This design was run with modified .lib files in place of the original ASAP7 PDK's. Gate delays, capacitances and power were changed (see the excerpt below), so these are not the results of the original ASAP7. The PDK's .lef, .gds and wire RC files are unchanged.

### src/rtl/grid_cursor_select.sv
// 2-D cursor over a ROWS x COLS board with edge-detected moves and a per-cell
// "taken" mask that lets each cell be accepted at most once until cleared.
module grid_cursor_select #(
    parameter int ROWS = 5,
    parameter int COLS = 5,
    parameter int WRAP = 1,
    localparam int N  = ROWS * COLS,
    localparam int IW = $clog2(N + 1),
    localparam int RW = (ROWS > 1) ? $clog2(ROWS) : 1,
    localparam int CW = (COLS > 1) ? $clog2(COLS) : 1
) (
    input  logic          clk,
    input  logic          rst,
    input  logic          enable,
    input  logic          move_up,
    input  logic          move_down,
    input  logic          move_left,
    input  logic          move_right,
    input  logic          select,
    input  logic          clear_marks,
    output logic [IW-1:0] cursor,
    output logic [RW-1:0] cur_row,
    output logic [CW-1:0] cur_col,
    output logic [IW-1:0] selected_cell,
    output logic          is_selected,
    output logic          sel_valid,
    output logic          sel_reject,
    output logic [N-1:0]  taken,
    output logic          full
);

    localparam logic [RW-1:0] ROW_MAX = RW'(ROWS - 1);
    localparam logic [CW-1:0] COL_MAX = CW'(COLS - 1);

    logic prev_up, prev_down, prev_left, prev_right, prev_select;
    logic up_edge, down_edge, left_edge, right_edge, select_edge, any_move;
    logic [RW-1:0] row_next;
    logic [CW-1:0] col_next;
    logic [IW-1:0] cell_idx;
    logic [N-1:0]  cell_bit;
    logic          cell_taken;

    assign up_edge     = move_up    & ~prev_up;
    assign down_edge   = move_down  & ~prev_down;
    assign left_edge   = move_left  & ~prev_left;
    assign right_edge  = move_right & ~prev_right;
    assign select_edge = select     & ~prev_select;
    assign any_move    = up_edge | down_edge | left_edge | right_edge;

    assign cell_idx   = IW'(cur_row) * IW'(COLS) + IW'(cur_col);
    assign cursor     = cell_idx + IW'(1);
    assign cell_bit   = N'(1) << cell_idx;
    assign cell_taken = |(taken & cell_bit);

    // Only the highest-priority move edge is applied; edges saturate when WRAP=0.
    always_comb begin
        row_next = cur_row;
        col_next = cur_col;
        if (up_edge) begin
            if (cur_row == '0) row_next = (WRAP != 0) ? ROW_MAX : cur_row;
            else               row_next = cur_row - RW'(1);
        end else if (down_edge) begin
            if (cur_row == ROW_MAX) row_next = (WRAP != 0) ? '0 : cur_row;
            else                    row_next = cur_row + RW'(1);
        end else if (left_edge) begin
            if (cur_col == '0) col_next = (WRAP != 0) ? COL_MAX : cur_col;
            else               col_next = cur_col - CW'(1);
        end else if (right_edge) begin
            if (cur_col == COL_MAX) col_next = (WRAP != 0) ? '0 : cur_col;
            else                    col_next = cur_col + CW'(1);
        end
    end

    // Edge history tracks inputs every cycle so edges seen while disabled are lost.
    always_ff @(posedge clk or negedge rst) begin
        if (!rst) begin
            prev_up     <= 1'b0;
            prev_down   <= 1'b0;
            prev_left   <= 1'b0;
            prev_right  <= 1'b0;
            prev_select <= 1'b0;
        end else begin
            prev_up     <= move_up;
            prev_down   <= move_down;
            prev_left   <= move_left;
            prev_right  <= move_right;
            prev_select <= select;
        end
    end

    always_ff @(posedge clk or negedge rst) begin
        if (!rst) begin
            cur_row       <= '0;
            cur_col       <= '0;
            selected_cell <= '0;
            is_selected   <= 1'b0;
            sel_valid     <= 1'b0;
            sel_reject    <= 1'b0;
            taken         <= '0;
            full          <= 1'b0;
        end else begin
            sel_valid  <= 1'b0;
            sel_reject <= 1'b0;
            if (enable) begin
                if (clear_marks) begin
                    taken         <= '0;
                    full          <= 1'b0;
                    selected_cell <= '0;
                    is_selected   <= 1'b0;
                end else if (any_move) begin
                    cur_row     <= row_next;
                    cur_col     <= col_next;
                    is_selected <= 1'b0;
                end else if (select_edge) begin
                    if (cell_taken) begin
                        sel_reject <= 1'b1;
                    end else begin
                        taken         <= taken | cell_bit;
                        full          <= &(taken | cell_bit);
                        selected_cell <= cursor;
                        is_selected   <= 1'b1;
                        sel_valid     <= 1'b1;
                    end
                end
            end
        end
    end

endmodule

### config.mk
export PLATFORM = asap7
export DESIGN_NAME = grid_cursor_select
export DESIGN_NICKNAME = d
export VERILOG_FILES = /design/src/rtl/grid_cursor_select.sv
export SDC_FILE = /design/constraint.sdc
export NUM_CORES = 1
export LEC_CHECK = 0
export BUFFER_PORTS_ARGS = -buffer_cell BUFx2_ASAP7_75t_R
export CAP_MARGIN = 10
export CORE_ASPECT_RATIO = 0.9
export CORE_MARGIN = 1.5
export CORE_UTILIZATION = 40
export CORNER = TC
export DETAILED_ROUTE_END_ITERATION = 12
export PLACE_DENSITY = 0.69
export SLEW_MARGIN = 20
export SYNTH_ARGS = -nofsm -noshare
export SYNTH_HDL_FRONTEND = slang
export SYNTH_SLANG_ARGS = --single-unit
export TC_NLDM_LIB_FILES = /design/modified/asap7sc7p5t_AO_RVT_TT_nldm_211120.lib /design/modified/asap7sc7p5t_INVBUF_RVT_TT_nldm_220122.lib /design/modified/asap7sc7p5t_OA_RVT_TT_nldm_211120.lib /design/modified/asap7sc7p5t_SIMPLE_RVT_TT_nldm_211120.lib /design/modified/asap7sc7p5t_SEQ_RVT_TT_nldm_220123.lib
### constraint.sdc
# times in ps, capacitances in fF
create_clock -name clk -period 909 [get_ports clk]
set_clock_uncertainty 5 [all_clocks]
set_input_delay 272.7 -clock clk [delete_from_list [all_inputs] [get_ports clk]]
set_output_delay 272.7 -clock clk [all_outputs]
set_load 0.5 [all_outputs]
### asap7_excerpts/config.mk
# From asap7/config.mk (excerpt)
# A value set with ?= is a default, which the design's own settings replace.
export DONT_USE_CELLS          = *x1p*_ASAP7* *xp*_ASAP7*
export DONT_USE_CELLS          += SDF* ICG*
export IO_PLACER_H             ?= M4
export IO_PLACER_V             ?= M5
export PLACE_DENSITY ?= 0.60
export MIN_ROUTING_LAYER       ?= M2
export MIN_CLK_ROUTING_LAYER   ?= M4
export MAX_ROUTING_LAYER       ?= M7
### asap7_excerpts/tech.lef
# From asap7/lef/asap7_tech_1x_201209.lef (excerpt)
LAYER M2
  TYPE ROUTING ;
  DIRECTION HORIZONTAL ;
  WIDTH 0.018 ;
  PITCH 0.045 0.036 ;
END M2
LAYER M3
  TYPE ROUTING ;
  DIRECTION VERTICAL ;
  PITCH 0.036 ;
  WIDTH 0.018 ;
END M3
LAYER M4
  TYPE ROUTING ;
  DIRECTION HORIZONTAL ;
  PITCH 0.048 ;
  WIDTH 0.024 ;
END M4
LAYER M5
  TYPE ROUTING ;
  DIRECTION VERTICAL ;
  PITCH 0.048 ;
  WIDTH 0.024 ;
END M5
LAYER M6
  TYPE ROUTING ;
  DIRECTION HORIZONTAL ;
  PITCH 0.064 ;
  WIDTH 0.032 ;
END M6
LAYER M7
  TYPE ROUTING ;
  DIRECTION VERTICAL ;
  PITCH 0.064 ;
  WIDTH 0.032 ;
  TYPE ROUTING ;
  DIRECTION VERTICAL ;
END M7
# From asap7/lef/asap7sc7p5t_28_R_1x_220121a.lef (excerpt)
SITE asap7sc7p5t
  CLASS CORE ;
  SIZE 0.054 BY 0.270 ;
END asap7sc7p5t
### asap7_excerpts/setRC.tcl
# From asap7/setRC.tcl (excerpt)
# kohm/um and fF/um, for estimates until the routed wires are extracted.
set_layer_rc -layer M2 -resistance 4.62311E-02 -capacitance 1.84542E-01
set_layer_rc -layer M3 -resistance 3.63251E-02 -capacitance 1.53955E-01
set_layer_rc -layer M4 -resistance 2.03083E-02 -capacitance 1.89434E-01
set_layer_rc -layer M5 -resistance 1.93005E-02 -capacitance 1.71593E-01
set_layer_rc -layer M6 -resistance 1.18619E-02 -capacitance 1.76146E-01
set_layer_rc -layer M7 -resistance 1.25311E-02 -capacitance 1.47030E-01
set_wire_rc -signal -resistance 3.23151E-02 -capacitance 1.73323E-01
set_wire_rc -clock -resistance 5.13971E-02 -capacitance 1.44549E-01
### asap7_excerpts/modified/cells.lib
/* modified .lib (not the original values) */
/* An excerpt, not the whole library; the values are the modified ones that the flow read. It holds,
   for a selection of cell families, the type with the most total area after synthesis (run 1). Some
   cells of the worst setup path after synthesis (run 1) are included. Some of that path's arcs have
   their delay table, with only the index points near the path's slews and loads. Where several
   tables fit an arc's edges, the slowest sets its delay; tables that set no delay on this path are
   left out. The other tables are samples, cut to their first index points. Units and nominal
   conditions, the same in each file, are given once. Other cells, attributes and tables are
   omitted. */
/* /design/modified/asap7sc7p5t_AO_RVT_TT_nldm_211120.lib (modified) */
library (asap7sc7p5t_AO_RVT_TT_nldm_211120) {
  delay_model : table_lookup;
  capacitive_load_unit (1,ff);
  leakage_power_unit : "1pW";
  time_unit : "1ps";
  voltage_unit : "1V";
  nom_voltage : 0.7;
  lu_table_template (delay_template_7x7_x1) {
    variable_1 : input_net_transition;
    variable_2 : total_output_net_capacitance;
  }
  power_lut_template (power_template_7x7_x1) {
    variable_1 : input_transition_time;
    variable_2 : total_output_net_capacitance;
  }
  cell (AO32x1_ASAP7_75t_R) {
    area : 0.11664;
    leakage_power () {
      value : 161.769;
    }
    pin (Y) {
      direction : output;
      function : "(A1 * A2 * A3) + (B1 * B2)";
      timing () {
        related_pin : "A1";
        timing_sense : positive_unate;
        timing_type : combinational;
        when : "(A2 * A3 * B1 * !B2)";
        cell_rise (delay_template_7x7_x1) {
          index_1 ("10, 20");
          index_2 ("0.72, 1.44, 2.88");
          values ( \
            "18.6872, 21.6582, 26.7868", \
            "21.1351, 24.0982, 29.2264" \
          );
        }
      }
      internal_power () {
        related_pin : "B2";
        when : "(!A1 * !A2 * !A3 * B1)";
        rise_power (power_template_7x7_x1) {
          index_1 ("5, 10, 20");
          index_2 ("0.72, 1.44");
          values ( \
            "0.0893777, 0.0926193", \
            "0.0871818, 0.090386", \
            "0.0838122, 0.0862056" \
          );
        }
      }
    }
    pin (A1) {
      direction : input;
      capacitance : 0.467231;
    }
    pin (A2) {
      direction : input;
      capacitance : 0.387691;
    }
    pin (A3) {
      direction : input;
      capacitance : 0.432754;
    }
    pin (B1) {
      direction : input;
      capacitance : 0.412037;
    }
    pin (B2) {
      direction : input;
      capacitance : 0.373054;
    }
  }
}
/* /design/modified/asap7sc7p5t_INVBUF_RVT_TT_nldm_220122.lib (modified) */
library (asap7sc7p5t_INVBUF_RVT_TT_nldm_211120) {
  lu_table_template (delay_template_7x7_x1) {
    variable_1 : input_net_transition;
    variable_2 : total_output_net_capacitance;
  }
  power_lut_template (power_template_7x7_x1) {
    variable_1 : input_transition_time;
    variable_2 : total_output_net_capacitance;
  }
  cell (BUFx2_ASAP7_75t_R) {
    area : 0.0729;
    leakage_power () {
      value : 110.505;
    }
    pin (Y) {
      direction : output;
      function : "A";
    }
    pin (A) {
      direction : input;
      capacitance : 0.641135;
    }
  }
  cell (BUFx3_ASAP7_75t_R) {
    area : 0.08748;
    pin (Y) {
      direction : output;
      function : "A";
      timing () {
        related_pin : "A";
        timing_sense : positive_unate;
        timing_type : combinational;
        cell_rise (delay_template_7x7_x1) {
          index_1 ("10, 20, 40");
          index_2 ("1.44, 2.88, 5.76, 11.52");
          values ( \
            "20.5296, 23.4037, 28.4662, 37.9279", \
            "24.4792, 27.3247, 32.3532, 41.7134", \
            "30.7525, 33.6828, 38.7954, 48.2736" \
          );
        }
      }
    }
    pin (A) {
      direction : input;
      capacitance : 0.755508;
    }
  }
  cell (INVx1_ASAP7_75t_R) {
    area : 0.04374;
    leakage_power () {
      value : 50.1356;
    }
    pin (Y) {
      direction : output;
      function : "!A";
      internal_power () {
        related_pin : "A";
        rise_power (power_template_7x7_x1) {
          index_1 ("5, 10");
          index_2 ("0.72, 1.44, 2.88");
          values ( \
            "0.133734, 0.137233, 0.139597", \
            "0.127861, 0.131162, 0.132173" \
          );
        }
      }
    }
    pin (A) {
      direction : input;
      capacitance : 0.706718;
    }
  }
  cell (INVx2_ASAP7_75t_R) {
    area : 0.05832;
    pin (Y) {
      direction : output;
      function : "!A";
      timing () {
        related_pin : "A";
        timing_sense : negative_unate;
        timing_type : combinational;
        cell_rise (delay_template_7x7_x1) {
          index_1 ("20, 40, 80");
          index_2 ("1.44, 2.88, 5.76");
          values ( \
            "8.85656, 11.8554, 16.6244", \
            "11.8951, 16.0668, 22.249", \
            "16.0199, 21.7941, 30.4802" \
          );
        }
      }
    }
    pin (A) {
      direction : input;
      capacitance : 1.3598;
    }
  }
}
/* /design/modified/asap7sc7p5t_OA_RVT_TT_nldm_211120.lib (modified) */
library (asap7sc7p5t_OA_RVT_TT_nldm_211120) {
  lu_table_template (delay_template_7x7_x1) {
    variable_1 : input_net_transition;
    variable_2 : total_output_net_capacitance;
  }
  cell (OA211x2_ASAP7_75t_R) {
    area : 0.11664;
    leakage_power () {
      value : 160.03;
    }
    pin (Y) {
      direction : output;
      function : "(A1 * B * C) + (A2 * B * C)";
      timing () {
        related_pin : "C";
        timing_sense : positive_unate;
        timing_type : combinational;
        when : "(A1 * A2 * B)";
        cell_fall (delay_template_7x7_x1) {
          index_1 ("20, 40, 80, 160");
          index_2 ("1.44, 2.88, 5.76");
          values ( \
            "61.0508, 66.9582, 76.253", \
            "72.1723, 78.071, 87.4228", \
            "92.9324, 98.9271, 108.296", \
            "125.424, 132.088, 142.383" \
          );
        }
      }
    }
    pin (A1) {
      direction : input;
      capacitance : 0.561306;
    }
    pin (A2) {
      direction : input;
      capacitance : 0.594444;
    }
    pin (B) {
      direction : input;
      capacitance : 0.452884;
    }
    pin (C) {
      direction : input;
      capacitance : 0.465122;
    }
  }
}
/* /design/modified/asap7sc7p5t_SIMPLE_RVT_TT_nldm_211120.lib (modified) */
library (asap7sc7p5t_SIMPLE_RVT_TT_nldm_211120) {
  lu_table_template (delay_template_7x7_x1) {
    variable_1 : input_net_transition;
    variable_2 : total_output_net_capacitance;
  }
  cell (AND3x1_ASAP7_75t_R) {
    area : 0.08748;
    leakage_power () {
      value : 102.775;
    }
    pin (Y) {
      direction : output;
      function : "(A * B * C)";
      timing () {
        related_pin : "A";
        timing_sense : positive_unate;
        timing_type : combinational;
        cell_rise (delay_template_7x7_x1) {
          index_1 ("5, 10");
          index_2 ("0.72, 1.44");
          values ( \
            "22.7793, 26.713", \
            "24.127, 28.1098" \
          );
        }
      }
    }
    pin (A) {
      direction : input;
      capacitance : 0.607448;
    }
    pin (B) {
      direction : input;
      capacitance : 0.569605;
    }
    pin (C) {
      direction : input;
      capacitance : 0.568859;
    }
  }
  cell (FAx1_ASAP7_75t_R) {
    area : 0.20412;
    leakage_power () {
      value : 186.726;
    }
    pin (CON) {
      direction : output;
      function : "(!A * !B) + (!A * !CI) + (!B * !CI)";
      timing () {
        related_pin : "CI";
        timing_sense : negative_unate;
        timing_type : combinational;
        when : "(A * !B)";
        cell_fall (delay_template_7x7_x1) {
          index_1 ("10, 20, 40");
          index_2 ("5.76, 11.52");
          values ( \
            "65.8654, 114.233", \
            "70.4323, 118.997", \
            "80.1755, 128.63" \
          );
        }
      }
    }
    pin (SN) {
      direction : output;
      function : "(A * B * !CI) + (A * !B * CI) + (!A * B * CI) + (!A * !B * !CI)";
    }
    pin (A) {
      direction : input;
      capacitance : 1.73561;
    }
    pin (B) {
      direction : input;
      capacitance : 1.89687;
    }
    pin (CI) {
      direction : input;
      capacitance : 1.41974;
    }
  }
  cell (NAND2x1_ASAP7_75t_R) {
    area : 0.08748;
    leakage_power () {
      value : 72.9884;
    }
    pin (Y) {
      direction : output;
      function : "(!A) + (!B)";
      timing () {
        related_pin : "A";
        timing_sense : negative_unate;
        timing_type : combinational;
        cell_rise (delay_template_7x7_x1) {
          index_1 ("5, 10");
          index_2 ("0.72, 1.44");
          values ( \
            "8.71676, 11.2067", \
            "10.1577, 12.7294" \
          );
        }
      }
    }
    pin (A) {
      direction : input;
      capacitance : 0.970379;
    }
    pin (B) {
      direction : input;
      capacitance : 0.970524;
    }
  }
  cell (NOR2x1_ASAP7_75t_R) {
    area : 0.08748;
    leakage_power () {
      value : 78.7803;
    }
    pin (Y) {
      direction : output;
      function : "(!A * !B)";
      timing () {
        related_pin : "A";
        timing_sense : negative_unate;
        timing_type : combinational;
        cell_fall (delay_template_7x7_x1) {
          index_1 ("160, 320");
          index_2 ("2.88, 5.76");
          values ( \
            "59.9793, 80.8544", \
            "81.4849, 109.825" \
          );
        }
      }
    }
    pin (A) {
      direction : input;
      capacitance : 0.931265;
    }
    pin (B) {
      direction : input;
      capacitance : 0.945977;
    }
  }
  cell (OR3x1_ASAP7_75t_R) {
    area : 0.08748;
    leakage_power () {
      value : 111.629;
    }
    pin (Y) {
      direction : output;
      function : "(A) + (B) + (C)";
    }
    pin (A) {
      direction : input;
      capacitance : 0.709811;
    }
    pin (B) {
      direction : input;
      capacitance : 0.663674;
    }
    pin (C) {
      direction : input;
      capacitance : 0.664018;
    }
  }
  cell (OR5x1_ASAP7_75t_R) {
    area : 0.11664;
    pin (Y) {
      direction : output;
      function : "(A) + (B) + (C) + (D) + (E)";
      timing () {
        related_pin : "D";
        timing_sense : positive_unate;
        timing_type : combinational;
        cell_fall (delay_template_7x7_x1) {
          index_1 ("5, 10, 20");
          index_2 ("0.72, 1.44");
          values ( \
            "63.4609, 69.8803", \
            "65.0728, 71.5248", \
            "67.9425, 74.3691" \
          );
        }
      }
    }
    pin (A) {
      direction : input;
      capacitance : 0.619993;
    }
    pin (B) {
      direction : input;
      capacitance : 0.5636;
    }
    pin (C) {
      direction : input;
      capacitance : 0.561607;
    }
    pin (D) {
      direction : input;
      capacitance : 0.562363;
    }
    pin (E) {
      direction : input;
      capacitance : 0.607133;
    }
  }
  cell (TIEHIx1_ASAP7_75t_R) {
    area : 0.04374;
    leakage_power () {
      value : 0.815455;
    }
    pin (H) {
      direction : output;
      function : "1";
    }
  }
  cell (XNOR2x2_ASAP7_75t_R) {
    area : 0.16038;
    leakage_power () {
      value : 279.114;
    }
    pin (Y) {
      direction : output;
      function : "(A * B) + (!A * !B)";
      timing () {
        related_pin : "A";
        timing_sense : positive_unate;
        timing_type : combinational;
        when : "B";
        cell_rise (delay_template_7x7_x1) {
          index_1 ("5, 10");
          index_2 ("1.44, 2.88, 5.76");
          values ( \
            "24.802, 28.9877, 36.1758", \
            "26.1096, 30.2948, 37.4844" \
          );
        }
      }
    }
    pin (A) {
      direction : input;
      capacitance : 0.914296;
    }
    pin (B) {
      direction : input;
      capacitance : 0.883927;
    }
  }
}
/* /design/modified/asap7sc7p5t_SEQ_RVT_TT_nldm_220123.lib (modified) */
library (asap7sc7p5t_SEQ_RVT_TT_nldm_220123) {
  lu_table_template (delay_template_7x7) {
    variable_1 : input_net_transition;
    variable_2 : total_output_net_capacitance;
  }
  power_lut_template (passive_power_template_7x1) {
    variable_1 : input_transition_time;
  }
  cell (DFFASRHQNx1_ASAP7_75t_R) {
    area : 0.37908;
    leakage_power () {
      value : 421.29;
    }
    pin (QN) {
      direction : output;
      function : "IQN";
      timing () {
        related_pin : "CLK";
        timing_sense : non_unate;
        timing_type : rising_edge;
        cell_rise (delay_template_7x7) {
          index_1 ("5, 10");
          index_2 ("0.72, 1.44");
          values ( \
            "45.6445, 50.2606", \
            "47.1795, 51.7941" \
          );
        }
      }
    }
    pin (CLK) {
      direction : input;
      capacitance : 0.476786;
      internal_power () {
        when : "(!D * !RESETN * !SETN * !QN)";
        rise_power (passive_power_template_7x1) {
          index_1 ("5, 10, 20");
          values ( \
            "0.237642, 0.235056, 0.230713" \
          );
        }
      }
    }
    pin (D) {
      direction : input;
      capacitance : 0.578529;
    }
    pin (RESETN) {
      direction : input;
      capacitance : 0.761984;
    }
    pin (SETN) {
      direction : input;
      capacitance : 1.11183;
    }
    ff (IQN,IQNN) {
      clear : "!SETN";
      clocked_on : "CLK";
      next_state : "!D";
      preset : "!RESETN";
    }
  }
}
# results with the modified .lib
# [Yosys cells after proc, flatten, opt, wreduce, memory -nomap -nowiden]
# Index checks and enable logic that the tools add are counted.
# Widths: inputs -> output; s select.
[classes] addsub=6 mul=1 eq_ne=5 shifts=1 n_mux=34 bitwise_logic=18 reduce_logical=12
[ops] cell="$mux 25" count=4
[ops] cell="$and 25x25->25" count=1
[ops] cell="$or 25x25->25" count=1
[ops] cell="$reduce_and 25->1" count=1
[ops] cell="$reduce_or 25->1" count=1
[ops] cell="$shl 1x5->25 const A" count=1
[ops] cell="$mux 3" count=8
[ops] cell="$mux 5" count=4
[ops] cell="$mux 1" count=18
[ops] cell="$not 1->1" count=8
[ops] cell="$reduce_and 4->1" count=2
[ops] cell="$add 3x1->3 const B" count=2
[ops] cell="$eq 3x3->1 const B" count=2
[ops] cell="$logic_not 3->1" count=2
[ops] cell="$reduce_and 6->1" count=1
[ops] cell="$reduce_bool 2->1" count=3
[ops] cell="$sub 3x1->3 const B" count=2
[ops] cell="$add 5x1->5 const B" count=1
[ops] cell="$add 5x3->5" count=1
[ops] cell="$and 1x1->1" count=5
[ops] cell="$mul 3x3->5 const B" count=1
[ops] cell="$ne 2x2->1 const B" count=2
[ops] cell="$ne 3x3->1 const B" count=1
[ops] cell="$or 1x1->1" count=3
[ops] cell="2 further kinds" count=2
[word_totals] reg_bits=45 input_bits=9 out_inout_bits=45 word_cells=90

# [Longest topological paths before layout]
# Gate-level depths: netlist (run 1).
[depth] depth_word=10 mapped_depth=17 depth_no_buf=11

# [Worst setup path after synthesis (run 1)]
# No wires, ideal clock.
[synth_path] kind="flip-flop to flip-flop" from="register cur_row[0]" to="register taken[20]" setup_time_ps=16.6 t_arrival_ps=772.5 setup_slack_ps=114.9 stages_incl_launch_ff=16 path_buffers=6 synth_period_minus_slack_ps=794.1 path_cell_list="DFFASRHQNx1 -> BUFx4f -> BUFx3 -> OR2x2 -> FAx1 -> NOR2x1 -> OA211x2 -> AO32x1 -> OR5x1 -> BUFx3 -> OR3x2 -> INVx2 -> BUFx6f -> BUFx6f -> AO32x1 -> BUFx3"
[synth_via] elab_chain_len=8
[synth_rtl] element="start: declaration" line="22" text="output logic [RW-1:0] cur_row,"
[synth_rtl] element="start signal: assignment" line="111" text="cur_row <= row_next;"
[synth_rtl] element="$mul 3x3->5 *" line="50" text="assign cell_idx = IW'(cur_row) * IW'(COLS) + IW'(cur_col);"
[synth_rtl] element="$add 5x3->5 *" line="50"
[synth_rtl] element="$shl 1x5->25 *" line="52" text="assign cell_bit = N'(1) << cell_idx;"
[synth_rtl] element="branches (longest 5 deep; another with $and 25x25->25)"
[synth_rtl] element="end signal: assignment" line="118" text="taken <= taken | cell_bit;"
[synth_rtl] element="end: declaration" line="28" text="output logic [N-1:0] taken,"
# Every way passes the cells marked *. The select of a mux whose other input is x is not followed.
# A chain may end at the register's enable or synchronous reset.

# [Worst setup path after layout (run 1)]
[layout_path] from="register cur_col[0]" to="output cursor[3]"
[layout_via] elab_chain_len=2
[layout_rtl] element="start: declaration" line="23" text="output logic [CW-1:0] cur_col,"
[layout_rtl] element="start signal: assignment" line="112" text="cur_col <= col_next;"
[layout_rtl] element="$add 5x3->5" line="50"
[layout_rtl] element="$add 5x1->5" line="51" text="assign cursor = cell_idx + IW'(1);"
[layout_rtl] element="end: declaration" line="21" text="output logic [IW-1:0] cursor,"
# No other way between the ends.

# [The excerpt's cells in the synthesized netlist (run 1)]
[synth_cells_by_type] cell="DFFASRHQNx1" count=45 area_um2=17.059
[synth_cells_by_type] cell="AO32x1" count=29 area_um2=3.383
[synth_cells_by_type] cell="INVx1" count=45 area_um2=1.968
[synth_cells_by_type] cell="OA211x2" count=14 area_um2=1.633
[synth_cells_by_type] cell="AND3x1" count=17 area_um2=1.487
[synth_cells_by_type] cell="NAND2x1" count=17 area_um2=1.487
[synth_cells_by_type] cell="BUFx2" count=18 area_um2=1.312
[synth_cells_by_type] cell="BUFx3" count=14 area_um2=1.225
[synth_cells_by_type] cell="XNOR2x2" count=7 area_um2=1.123
[synth_cells_by_type] cell="OR3x1" count=11 area_um2=0.962
[synth_cells_by_type] cell="NOR2x1" count=10 area_um2=0.875
[synth_cells_by_type] cell="INVx2" count=5 area_um2=0.292
[synth_cells_by_type] cell="OR5x1" count=2 area_um2=0.233
[synth_cells_by_type] cell="FAx1" count=1 area_um2=0.204
[synth_cells_by_type] cell="TIEHIx1" count=1 area_um2=0.044
[synth_cells_by_type] cell="types not in the excerpt (29)" count=125 area_um2=14.274
[synth_cells_by_type] cell="total" count=361 area_um2=47.560

# [Cell delays on the worst setup path before layout (run 1)]
# No wires, ideal clock.
[synth_path_start] kind="flip-flop to flip-flop" launch_clk_at_ps=0.0
[synth_arcs] cell="DFFASRHQNx1" pins="CLK to QN" edges="rise to rise" input_slew_ps=0.0 load_cap_fF=1.21 cell_delay_ps=47.2 t_out_ps=47.2
[synth_arcs] cell="BUFx4f" pins="A to Y" edges="rise to rise" input_slew_ps=21.3 load_cap_fF=6.48 cell_delay_ps=31.0 t_out_ps=78.2
[synth_arcs] cell="BUFx3" pins="A to Y" edges="rise to rise" input_slew_ps=22.1 load_cap_fF=6.53 cell_delay_ps=34.3 t_out_ps=112.5
[synth_arcs] cell="OR2x2" pins="A to Y" edges="rise to rise" input_slew_ps=28.0 load_cap_fF=1.42 cell_delay_ps=37.2 t_out_ps=149.7
[synth_arcs] cell="FAx1" pins="CI to CON" edges="rise to fall" input_slew_ps=16.2 load_cap_fF=6.71 cell_delay_ps=76.7 t_out_ps=226.4
[synth_arcs] cell="FAx1" pins="CON to SN" edges="fall to rise" input_slew_ps=141.7 load_cap_fF=4.12 cell_delay_ps=105.2 t_out_ps=331.6
[synth_arcs] cell="NOR2x1" pins="A to Y" edges="rise to fall" input_slew_ps=178.7 load_cap_fF=3.53 cell_delay_ps=67.4 t_out_ps=399.0
[synth_arcs] cell="OA211x2" pins="C to Y" edges="fall to fall" input_slew_ps=73.8 load_cap_fF=0.43 cell_delay_ps=85.5 t_out_ps=484.5
[synth_arcs] cell="AO32x1" pins="A3 to Y" edges="fall to fall" input_slew_ps=19.3 load_cap_fF=0.56 cell_delay_ps=26.0 t_out_ps=510.6
[synth_arcs] cell="OR5x1" pins="D to Y" edges="fall to fall" input_slew_ps=8.6 load_cap_fF=0.76 cell_delay_ps=64.9 t_out_ps=575.5
[synth_arcs] cell="BUFx3" pins="A to Y" edges="fall to fall" input_slew_ps=23.4 load_cap_fF=6.07 cell_delay_ps=35.3 t_out_ps=610.8
[synth_arcs] cell="OR3x2" pins="B to Y" edges="fall to fall" input_slew_ps=22.0 load_cap_fF=4.02 cell_delay_ps=64.0 t_out_ps=674.8
[synth_arcs] cell="INVx2" pins="A to Y" edges="fall to rise" input_slew_ps=33.2 load_cap_fF=2.20 cell_delay_ps=12.9 t_out_ps=687.6
[synth_arcs] cell="BUFx6f" pins="A to Y" edges="rise to rise" input_slew_ps=14.5 load_cap_fF=5.02 cell_delay_ps=23.7 t_out_ps=711.3
[synth_arcs] cell="BUFx6f" pins="A to Y" edges="rise to rise" input_slew_ps=14.1 load_cap_fF=3.95 cell_delay_ps=22.4 t_out_ps=733.7
[synth_arcs] cell="AO32x1" pins="A1 to Y" edges="rise to rise" input_slew_ps=12.3 load_cap_fF=0.76 cell_delay_ps=19.4 t_out_ps=753.1
[synth_arcs] cell="BUFx3" pins="A to Y" edges="rise to rise" input_slew_ps=11.4 load_cap_fF=0.58 cell_delay_ps=19.4 t_out_ps=772.5
[synth_capture] t_arrival_ps=772.5 t_required_ps=887.4 setup_slack_ps=114.9

# results with the modified .lib
==> metrics.txt, run 1 <==
status=complete, no violations; Crit Path Category=reg2out; full die area=193 µm²; HPWL after DPL=~830 µm; PortBufs=53; CTS tree=built; Initial Util=~42%; crit start category=flop; clk sinks=45; synthesized netlist cell count=361; Reg clk slew, reported paths=32 ps; Ys Warns=1; Final #Nets=between 400 and 500; Seq/Total Area, Yosys=35.9%; Num CTS Buffers=5; combinational share of power=67.5%; I/O pin cnt=54; Clock Tree Buf Depth=2; largest net degree at the start of global routing=46; Synth Flop Type=DFFASRHQNx1; Worst Hold Class=reg2reg; Post-CTS Setup Inserts=0; Req. time, crit path=631 ps; part of the power in the clock network=13.0%; global-route wire length before repair=1740 µm; vias in the first global route=3317; CP endpoint kind=output port; row count=37; Tot Pwr=0.239 mW; Die W=14.5 µm; Yosys reg bits=45; RSZ-0062 raised after global routing=no; Core Region=114 µm²; Post-DRT Antenna Nets=0; CP max FO=10; via count=3753; Placer Congestion=0.596; Finish-stage setup viols=0; switching share of power=between 50% and 60%; DR WL/cell=between 2 and 2.5 µm; Leakage=45.4 nW; Synth cell types=44; Slew Viols, Final=0; die height=between 10 and 15 µm; syn_area_per_cell=roughly 0.13 µm²; sequential share of power=19.4%; Netlist Area Pre-Place=47.6 µm²; drt initial violations=140; Via density=7.42; H-tree depth=2; diodes inserted=0; Int Power=about 0.11 mW; root buf cell=BUFx4; CP arrival=about 600 ps; setup TNS=0 ps; IR drop worst, VDD=0.00132 V; grt total ovfl=0; Tcrit/Tclk final=96.8%; Fmax=1140 MHz; synth cell count leaders=DFFASRHQNx1 (45), INVx1 (45), AO21x1 (33); post-CTS resize count=0; total of max-cap violations=0; largest area contributor in the netlist=DFFASRHQNx1; Rel. slew slack=between 20 and 30%; fraction of layout cells with a size suffix above 1=31.5%; worst slew pin tran=231 ps; Final Hold Viols=0; Initial DRT Pass Iterations=4; DRC violations left=0; GRT Total Usage=~7%; fin crit period=879 ps; ys async rst share=between 90% and 100%; hold buffers post-CTS=0; total wire length=1080 µm; pwr/cell area=4460 nW/µm²; layout overhead on the synthesized area=12.4%; Area contributors post-synth=DFFASRHQNx1 (36%), AO32x1 (7.1%), AO21x1 (6.1%); NetSw=0.133 mW; Synth top area share=35.9%; Worst-Skew Late Latency=slightly above 70 ps
final cells by class:
class                      count  area, µm²
fill                         625       60.9
multi-input combinational    226       24.7
sequential                    45       17.1
timing repair buffer          58       4.51
inverter                      50       2.26
tap                           74       2.16
tie                           45       1.97
clock buffer                   7      0.758
clock inverter                 1     0.0729
cell usage in the layout (no fill, tap or decap), types with 2 or more instances in the layout:
master / Yosys / final
NAND2x1: 17 / 17
AOI211x1: 3 / 3
AND4x1: 8 / 8
AOI21x1: 3 / 3
AO22x1: 6 / 6
TIEHIx1: 1 / 45
OA222x2: 2 / 2
AO31x2: 2 / 2
OR2x2: 6 / 6
AO21x1: 33 / 33
OAI22x1: 4 / 4
AND3x1: 17 / 17
INVx1: 45 / 45
NOR2x1: 10 / 10
OR3x1: 11 / 11
AOI22x1: 2 / 2
AND5x1: 3 / 3
AND2x2: 15 / 15
OR5x1: 2 / 2
AND2x4: 2 / 2
BUFx4: 0 / 5
DFFASRHQNx1: 45 / 45
OA21x2: 7 / 7
OR4x1: 3 / 3
INVx2: 5 / 5
XNOR2x2: 7 / 7
XOR2x2: 3 / 3
BUFx3: 14 / 3
BUFx2: 18 / 54
AO32x1: 29 / 29
OAI21x1: 6 / 6
OA211x2: 14 / 14
sequential cells by signal, summed over array words and instances, names as in the netlist:
| name | count |
|---|---|
| prev_down | 1 |
| full | 1 |
| cur_row | 3 |
| is_selected | 1 |
| taken | 25 |
| prev_up | 1 |
| prev_left | 1 |
| prev_right | 1 |
| cur_col | 3 |
| prev_select | 1 |
| selected_cell | 5 |
| sel_valid | 1 |
| sel_reject | 1 |
cells by family (layout without fill, tap and decap cells):
family	count (synthesis)	count (layout)	synth area share [%]
compound gates	115	115	28.2
xor+xnor	11	11	3.74
fa+ha+maj	1	1	0.429
buf+inv	89	116	12.1
flops	45	45	35.9
other cells	1	45	0.0920
simple gates	99	99	19.6
per-layer routing:
metal  GRT usage (%)  wire (µm)
M7                 0          0
M6                 0          0
M5              1.08         16
M4              2.82        139
M3              12.5        496
M2              17.2        430
worst max-delay path, cell delays in order (launching register included):
cell	delay, ps
DFFASRHQNx1	85
OR2x2	54
FAx1	114
INVx2	31
OA211x2	74
OR4x1	75
NAND2x1	27
XNOR2x2	45
BUFx2	24
per-stage QoR:
step | util, % | hold WS (ps) | instance area [µm²] | instances | setup WS (ps)
6_report | 46.8 | 45.7 | 53.5 | 506 | 29.5
2_1_floorplan | - | 44.2 | 49.5 | 405 | 115
3_3_place_gp | 45.7 | 46.9 | 52.3 | 496 | 127
4_1_cts | 46.4 | 45.4 | 53.1 | 504 | 32.4
3_5_place_dp | 45.7 | 46.2 | 52.3 | 496 | 114
5_1_grt | 46.8 | 47.0 | 53.5 | 506 | 4.38
power by group through the flow:
| stage | sequential [mW] | clock, mW | combinational (mW) |
|---|---|---|---|
| 2_1_floorplan | 0.0426 | 0 | 0.139 |
| 3_3_place_gp | 0.0474 | 0 | 0.159 |
| 3_5_place_dp | 0.0475 | 0 | 0.160 |
| 4_1_cts | 0.0463 | 0.0314 | 0.160 |
| 5_1_grt | 0.0468 | 0.0331 | 0.170 |
| 6_report | 0.0464 | 0.0311 | 0.161 |
worst paths after layout:
check,slack [ps],from,end,depth (start not counted)
worst max-delay path,30,cur_col[0],cursor[3],8
worst min-delay path,46,is_selected,is_selected,1
worst max register to register,114,cur_col[1],taken[4],8
worst min register to register,46,is_selected,is_selected,1
max in group asynchronous,611,rst,cur_row[2],2
min in group asynchronous,203,rst,taken[1],1
(Power assumes the default switching activity.)
==> inputs of run 2 (changes only) <==
--- a/config.mk
+++ b/config.mk
@@ -5,6 +5,7 @@
 export SDC_FILE = /design/constraint.sdc
 export NUM_CORES = 1
 export LEC_CHECK = 0
+export ABC_AREA = 1
 export BUFFER_PORTS_ARGS = -buffer_cell BUFx2_ASAP7_75t_R
 export CAP_MARGIN = 10
 export CORE_ASPECT_RATIO = 0.9
@@ -12,7 +13,7 @@
 export CORE_UTILIZATION = 40
 export CORNER = TC
 export DETAILED_ROUTE_END_ITERATION = 12
-export PLACE_DENSITY = 0.69
+export PLACE_DENSITY = 0.68
 export SLEW_MARGIN = 20
 export SYNTH_ARGS = -nofsm -noshare
 export SYNTH_HDL_FRONTEND = slang
# results with the modified .lib
==> metrics.txt, run 2 <==
GRT Total Usage=6.37% (was 6.87%); Worst-Skew Late Latency=72 ps (was 73 ps); crit start category=flop (unchanged); syn_area_per_cell=0.118 µm² (was 0.132 µm²); Reg clk slew, reported paths=30 ps (was 32 ps); RSZ-0062 raised after global routing=no (unchanged); global-route wire length before repair=1920 µm (was 1740 µm); Slew Viols, Final=0 (unchanged); CTS tree=built (unchanged); setup TNS=0 ps (unchanged); reg-to-reg endpoint=taken[17] (was taken[4]); Die W=15.6 µm (was 14.5 µm); Synth cell types=30 (was 44); Final Hold Viols=0 (unchanged); max reg flops=25 (unchanged); Fmax=1310 MHz (was 1140 MHz); most common cell after layout, fill and taps aside=INVx1 (was BUFx2); total wire length=1150 µm (was 1080 µm); Num CTS Buffers=5 (unchanged); worst path bufs/invs=2 (unchanged); full die area=225 µm² (was 193 µm²); Initial DRT Pass Iterations=4 (unchanged); Rel. slew slack=40.8% (was 27.7%); drt initial violations=78 (was 140); Ys Warns=1 (unchanged); grt total ovfl=0 (unchanged); Tcrit/Tclk final=83.9% (was 96.8%); FF-to-FF setup slack=283 ps (was 114 ps); synthesized netlist cell count=490 (was 361); Req. time, crit path=631 ps (about the same); largest area contributor in the netlist=DFFASRHQNx1 (unchanged); root buf cell=BUFx4 (unchanged); R2R cell count=16 (was 8); fin crit period=763 ps (was 879 ps); largest net degree at the start of global routing=46 (unchanged); Initial Util=41.2% (was 41.6%); Netlist Area Pre-Place=57.6 µm² (was 47.6 µm²); largest registers=taken x25, selected_cell x5 (unchanged); DRC violations left=0 (unchanged); Top reg by flops=taken (unchanged); vias in the first global route=3862 (was 3317); HPWL after DPL=921 µm (was 827 µm); fraction of layout cells with a size suffix above 1=17.4% (was 31.5%); pwr/cell area=4830 nW/µm² (was 4460 nW/µm²); synth cell count leaders=INVx1 (111), NAND2x1 (102), AOI21x1 (72) (was DFFASRHQNx1 (45), INVx1 (45), AO21x1 (33)); via count=4120 (was 3753); IR drop worst, VDD=0.00163 V (was 0.00132 V); Area contributors post-synth=DFFASRHQNx1 (30%), NAND2x1 (15%), AOI21x1 (15%) (was DFFASRHQNx1 (36%), AO32x1 (7.1%), AO21x1 (6.1%)); CP arrival=485 ps (was 602 ps); diodes inserted=0 (unchanged); Synth top area share=29.6% (was 35.9%); Synth Flop Type=DFFASRHQNx1 (unchanged); total of max-cap violations=0 (unchanged); Seq/Total Area, Yosys=29.6% (was 35.9%); hold depth=1 (unchanged); DR WL/cell=1.73 µm (was 2.14 µm); H-tree depth=2 (unchanged); Crit Path Category=reg2out (unchanged); Yosys reg bits=45 (unchanged); Final #Nets=590 (was 441); Worst Hold Class=reg2reg (unchanged); row count=41 (was 37); layout overhead on the synthesized area=13.3% (was 12.4%); die height=14.4 µm (was 13.3 µm); post-CTS resize count=0 (unchanged); Filler Cell Count=752 (was 625); crit-path leading delay family=simple AND/OR/NAND/NOR gates (unchanged); Placer Congestion=0.551 (was 0.596); Critical Path Stages=9 (was 8); Core Region=140 µm² (was 114 µm²); clk sinks=45 (unchanged); Leakage=50.1 nW (was 45.4 nW); R2R Path Start=cur_row[0] (was cur_col[1]); hold buffers post-CTS=0 (unchanged); Post-DRT Antenna Nets=0 (unchanged); largest stage delay on the critical path=97 ps (was 114 ps); PortBufs=53 (unchanged); status=complete, no violations (unchanged); worst path cell trace=INVx5 -> NAND2x1 -> FAx1 -> NAND3x2 -> NAND2x2 -> NAND2x2 -> NAND2x1 -> XOR2x2 -> BUFx2 (was OR2x2 -> FAx1 -> INVx2 -> OA211x2 -> OR4x1 -> NAND2x1 -> XNOR2x2 -> BUFx2); CP max FO=9 (was 10); worst setup path start=cur_row[0] (was cur_col[0]); worst slew pin tran=189 ps (was 231 ps); I/O pin cnt=54 (unchanged); Finish-stage setup viols=0 (unchanged); Via density=6.22 (was 7.42); Post-CTS Setup Inserts=0 (unchanged); cell with the most instances after synthesis=INVx1; most frequent cells in the layout=INVx1 (111), NAND2x1 (102), AOI21x1 (72), BUFx2 (54) (was BUFx2 (54), INVx1 (45), DFFASRHQNx1 (45), TIEHIx1 (45), AO21x1 (33)); Clock Tree Buf Depth=2 (unchanged); CP endpoint kind=output port (unchanged); Crit-path slowest cell=DFFASRHQNx1 (was FAx1); CP Capture Point=cursor[4] (was cursor[3]); ys async rst share=100% (unchanged); Hold WS=43.0 ps (was 45.7 ps)
[run 2: worst min-delay path by stage]
stage                start          end
3_3_place_gp   is_selected  is_selected
2_1_floorplan  is_selected  is_selected
4_1_cts        is_selected  is_selected
5_1_grt        is_selected  is_selected
3_5_place_dp   is_selected  is_selected
6_report       is_selected  is_selected
[run 2: layer usage]
| metal | track usage [%] | routed length [µm] | vias up |
|---|---|---|---|
| M5 | 1.72 | 35 | 0 |
| M6 | 0 | 0 | 0 |
| M2 | 14.9 | 466 | 2266 |
| M7 | 0 | 0 | - |
| M4 | 1.64 | 85 | 37 |
| M1 | - | - | 1644 |
| M3 | 12.8 | 558 | 173 |
[run 2: cell families (layout without fill, tap and decap cells)]
logic type                 count (synthesis)  in the layout  share of synthesized area, %
DFF                                       45             45                          29.6
and+or+nand+nor                          181            181                          31.8
buffers and inverters                    132            178                          12.1
xor gates and xnor gates                   3              3                         0.835
adders and majority gates                  1              1                         0.354
AOI/OAI and AO/OA                        127            127                          25.2
other                                      1             45                        0.0759
[run 2: power by group]
| group | switching (mW) | total [mW] | internal, mW |
|---|---|---|---|
| Clock | 0.0189 | 0.0294 | 0.0105 |
| Combinational | 0.165 | 0.232 | 0.0675 |
| Sequential | 0.0129 | 0.0538 | 0.0409 |
[run 2: layout make-up]
class	count	area, µm²	share of cell area (%)
clock buffers	7	0.758	1.16
inverters	115	5.16	7.91
multi-input cells	312	33.5	51.4
flip-flops and latches	45	17.1	26.2
well taps	82	2.39	3.67
tie cells	45	1.97	3.02
repair buffers	56	4.36	6.68
[run 2: worst register-to-register path, stage by stage (launching register included)]
cell and delay [ps]:
DFFASRHQNx1 96, INVx5 23, NAND2x1 16, FAx1 156
INVx1 19, NOR2x1 17, INVx1 14, AOI21x1 15
NAND3x1 25, NOR2x1 24, AOI22x1 15, NAND2x1 12
NOR2x2 26, NAND3x2 16, NOR2x2 80, NAND2x1 35
NAND2x1 17
[run 2: stage by stage]
stage,std cells,power [mW],utilization [%],instance area [µm²],setup slack (ps)
3_5_place_dp,653,0.287,45.8,64.1,226
5_1_grt,662,0.332,46.6,65.2,123
4_1_cts,660,0.317,46.3,64.8,143
6_report,662,0.315,46.6,65.2,146
3_3_place_gp,653,0.285,45.8,64.1,231
2_1_floorplan,534,0.257,-,59.5,293
==> inputs of run 3 (changes only) <==
--- a/config.mk
+++ b/config.mk
@@ -5,7 +5,7 @@
 export SDC_FILE = /design/constraint.sdc
 export NUM_CORES = 1
 export LEC_CHECK = 0
-export ABC_AREA = 1
+export ABC_AREA = 0
 export BUFFER_PORTS_ARGS = -buffer_cell BUFx2_ASAP7_75t_R
 export CAP_MARGIN = 10
 export CORE_ASPECT_RATIO = 0.9
@@ -13,7 +13,7 @@
 export CORE_UTILIZATION = 40
 export CORNER = TC
 export DETAILED_ROUTE_END_ITERATION = 12
-export PLACE_DENSITY = 0.68
+export PLACE_DENSITY = 0.71
 export SLEW_MARGIN = 20
 export SYNTH_ARGS = -nofsm -noshare
 export SYNTH_HDL_FRONTEND = slang
==> constraint.sdc (replaced) <==
# times in ps, capacitances in fF
create_clock -name clk -period 650 [get_ports clk]
set_clock_uncertainty 5 [all_clocks]
set_input_delay 195 -clock clk [delete_from_list [all_inputs] [get_ports clk]]
set_output_delay 195 -clock clk [all_outputs]
set_load 0.5 [all_outputs]
# results with the modified .lib
==> metrics.txt, run 3 (synthesized netlist as in run 1, its figures left out) <==
Tcrit/Tclk final=102%; Placer Congestion=0.585 (was 0.551); H-tree depth=2 (unchanged); fin crit period=666 ps; largest net degree at the start of global routing=46 (unchanged); Initial Util=41.6% (was 41.2%); M4 WL=132 µm (was 85 µm); PortBufs=53 (unchanged); drt initial violations=139 (was 78); combinational share of power=70.5% (was 73.6%); Crit-path slowest cell=OR4x1 (was DFFASRHQNx1); HPWL after DPL=837 µm (was 921 µm); M2 wire length=409 µm (was 466 µm); Leakage=47.0 nW (was 50.1 nW); hold buffers post-CTS=0 (unchanged); root buf cell=BUFx4 (unchanged); failing checks=setup timing; Initial DRT Pass Iterations=4 (unchanged); GRT Total Usage=6.90% (was 6.37%); Post-DRT Antenna Nets=0 (unchanged); DR WL/cell=2.13 µm (was 1.73 µm); Fmax=1500 MHz; crit start category=flop (unchanged); max reg flops=25 (unchanged); full die area=193 µm² (was 225 µm²); sequential share of power=17.1% (about the same); vias in the first global route=3321 (was 3862); worst path bufs/invs=3 (was 2); M3 Wirelength=532 µm (was 558 µm); Via density=7.37 (was 6.22); via count=3831 (was 4120); Final Hold Viols=0 (unchanged); Worst Hold Class=reg2reg (unchanged); DRC violations left=0 (unchanged); Critical Path Stages=9 (unchanged); Final WS setup=-15.6 ps (was 146 ps); IR drop worst, VDD=0.00199 V (was 0.00163 V); Rel. slew slack=34.7% (was 40.8%); row count=37 (was 41); Top reg by flops=taken (unchanged); Reg clk slew, reported paths=31 ps (was 30 ps); crit-path leading delay family=simple AND/OR/NAND/NOR gates (unchanged); Final #Nets=455 (was 590); die height=13.3 µm (was 14.4 µm); CTS tree=built (unchanged); Core Region=114 µm² (was 140 µm²); clk sinks=45 (unchanged); Req. time, crit path=450 ps (was 631 ps); I/O pin cnt=54 (unchanged); fraction of layout cells with a size suffix above 1=33.6% (was 17.4%); final instance area=54.8 µm² (was 65.2 µm²); layout overhead on the synthesized area=15.2% (was 13.3%); most used cell, CP=BUFx3; Slew Viols, Final=0 (unchanged); Final Util=47.9% (was 46.6%); largest registers=taken x25, selected_cell x5 (unchanged); RSZ-0062 raised after global routing=yes (was no); total of max-cap violations=0 (unchanged); grt total ovfl=0 (unchanged); Num CTS Buffers=5 (unchanged); most common cell after layout, fill and taps aside=BUFx2 (was INVx1); worst path cell trace=OR2x2 -> FAx1 -> BUFx3 -> INVx2 -> OA211x2 -> OR4x1 -> NAND2x1 -> XNOR2x2 -> BUFx3 (was INVx5 -> NAND2x1 -> FAx1 -> NAND3x2 -> NAND2x2 -> NAND2x2 -> NAND2x1 -> XOR2x2 -> BUFx2); largest stage delay on the critical path=71 ps (was 97 ps); worst slew pin tran=209 ps (was 189 ps); R2R cell count=13 (was 16); NetSw=0.194 mW (was 0.196 mW); Finish-stage setup viols=2 (was 0); hold depth=1 (unchanged); global-route wire length before repair=1730 µm (was 1920 µm); status=complete, but fails checks (was complete, no violations); part of the power in the clock network=12.5% (was 9.3%); CP arrival=466 ps (was 485 ps); total wire length=1110 µm (was 1150 µm); most frequent cells in the layout=BUFx2 (52), INVx1 (45), DFFASRHQNx1 (45), TIEHIx1 (45), AO21x1 (33) (was INVx1 (111), NAND2x1 (102), AOI21x1 (72), BUFx2 (54)); Int Power=0.161 mW (was 0.119 mW); Die W=14.5 µm (was 15.6 µm); Worst-Skew Late Latency=74 ps (was 72 ps); pwr/cell area=6470 nW/µm² (was 4830 nW/µm²); switching share of power=54.6% (was 62.3%); Clock Tree Buf Depth=2 (unchanged); placed instance area=52.8 µm² (was 64.1 µm²); CP endpoint kind=output port (unchanged); Crit Path Category=reg2out (unchanged); diodes inserted=0 (unchanged); Filler Cell Count=637 (was 752); CP max FO=3 (was 9)
[run 3: routing by layer]
metal,part of all wire [%],vias to the layer above,GRT usage [%]
M2,37,2131,15.8
M6,0,0,0
M5,2.7,0,1.59
M1,-,1399,-
M4,12,35,2.86
M7,0,-,0
M3,48,266,13.4
[run 3: worst reg2reg max path, stage by stage (launching register included)]
cell and delay [ps]:
DFFASRHQNx1 59, OR2x2 41, FAx1 33, BUFx3 38, INVx2 8, OA211x2 54
OR4x1 71, BUFx3 37, AND2x2 24, AO32x1 23, OR5x1 75, OR3x2 68
INVx2 35, AO32x1 41
[run 3: through the flow]
| step | hold slack [ps] | total power [mW] | setup slack (ps) | std cells | TNS, ps |
|---|---|---|---|---|---|
| after global routing | 47.0 | 0.370 | -29.0 | 520 | -51.9 |
| after CTS | 45.7 | 0.350 | -26.3 | 516 | -43.5 |
| after floorplan | 44.2 | 0.255 | -122 | 405 | -3225 |
| after detailed placement | 46.8 | 0.296 | -21.7 | 502 | -502 |
| final | 45.7 | 0.355 | -15.6 | 520 | -25.0 |
| after global placement | 46.9 | 0.295 | -10.4 | 502 | -194 |
[run 3: power groups by stage]
stage          clock (mW)  combinational [mW]  sequential [mW]
4_1_cts            0.0447               0.244           0.0605
3_5_place_dp            0               0.234           0.0622
5_1_grt            0.0474               0.261           0.0610
2_1_floorplan           0               0.195           0.0596
6_report           0.0442               0.250           0.0605
3_3_place_gp            0               0.233           0.0621
[run 3: path summary, 6_finish.rpt]
| check | start | end | slack, ps |
|---|---|---|---|
| min reg2reg | is_selected | is_selected | 46 |
| min in group asynchronous | rst | taken[17] | 117 |
| min | is_selected | is_selected | 46 |
| max in group asynchronous | rst | taken[13] | 454 |
| max reg2reg | cur_col[0] | taken[22] | 24 |
| max | cur_col[0] | cursor[3] | -16 |
[run 3: final cells by class]
class	count	area, µm²	area share (%)
repair buffers	72	5.79	10.6
well taps	74	2.16	3.94
flip-flops and latches	45	17.1	31.1
multi-input cells	226	24.7	45.1
tie cells	45	1.97	3.59
inverters	50	2.26	4.12
clock buffers	8	0.875	1.60
[run 3: repair_timing]
item,CTS,global route
resized for setup,1,1
setup endpoints to repair,32,2
setup buffers,6,2
pin swaps,7,4
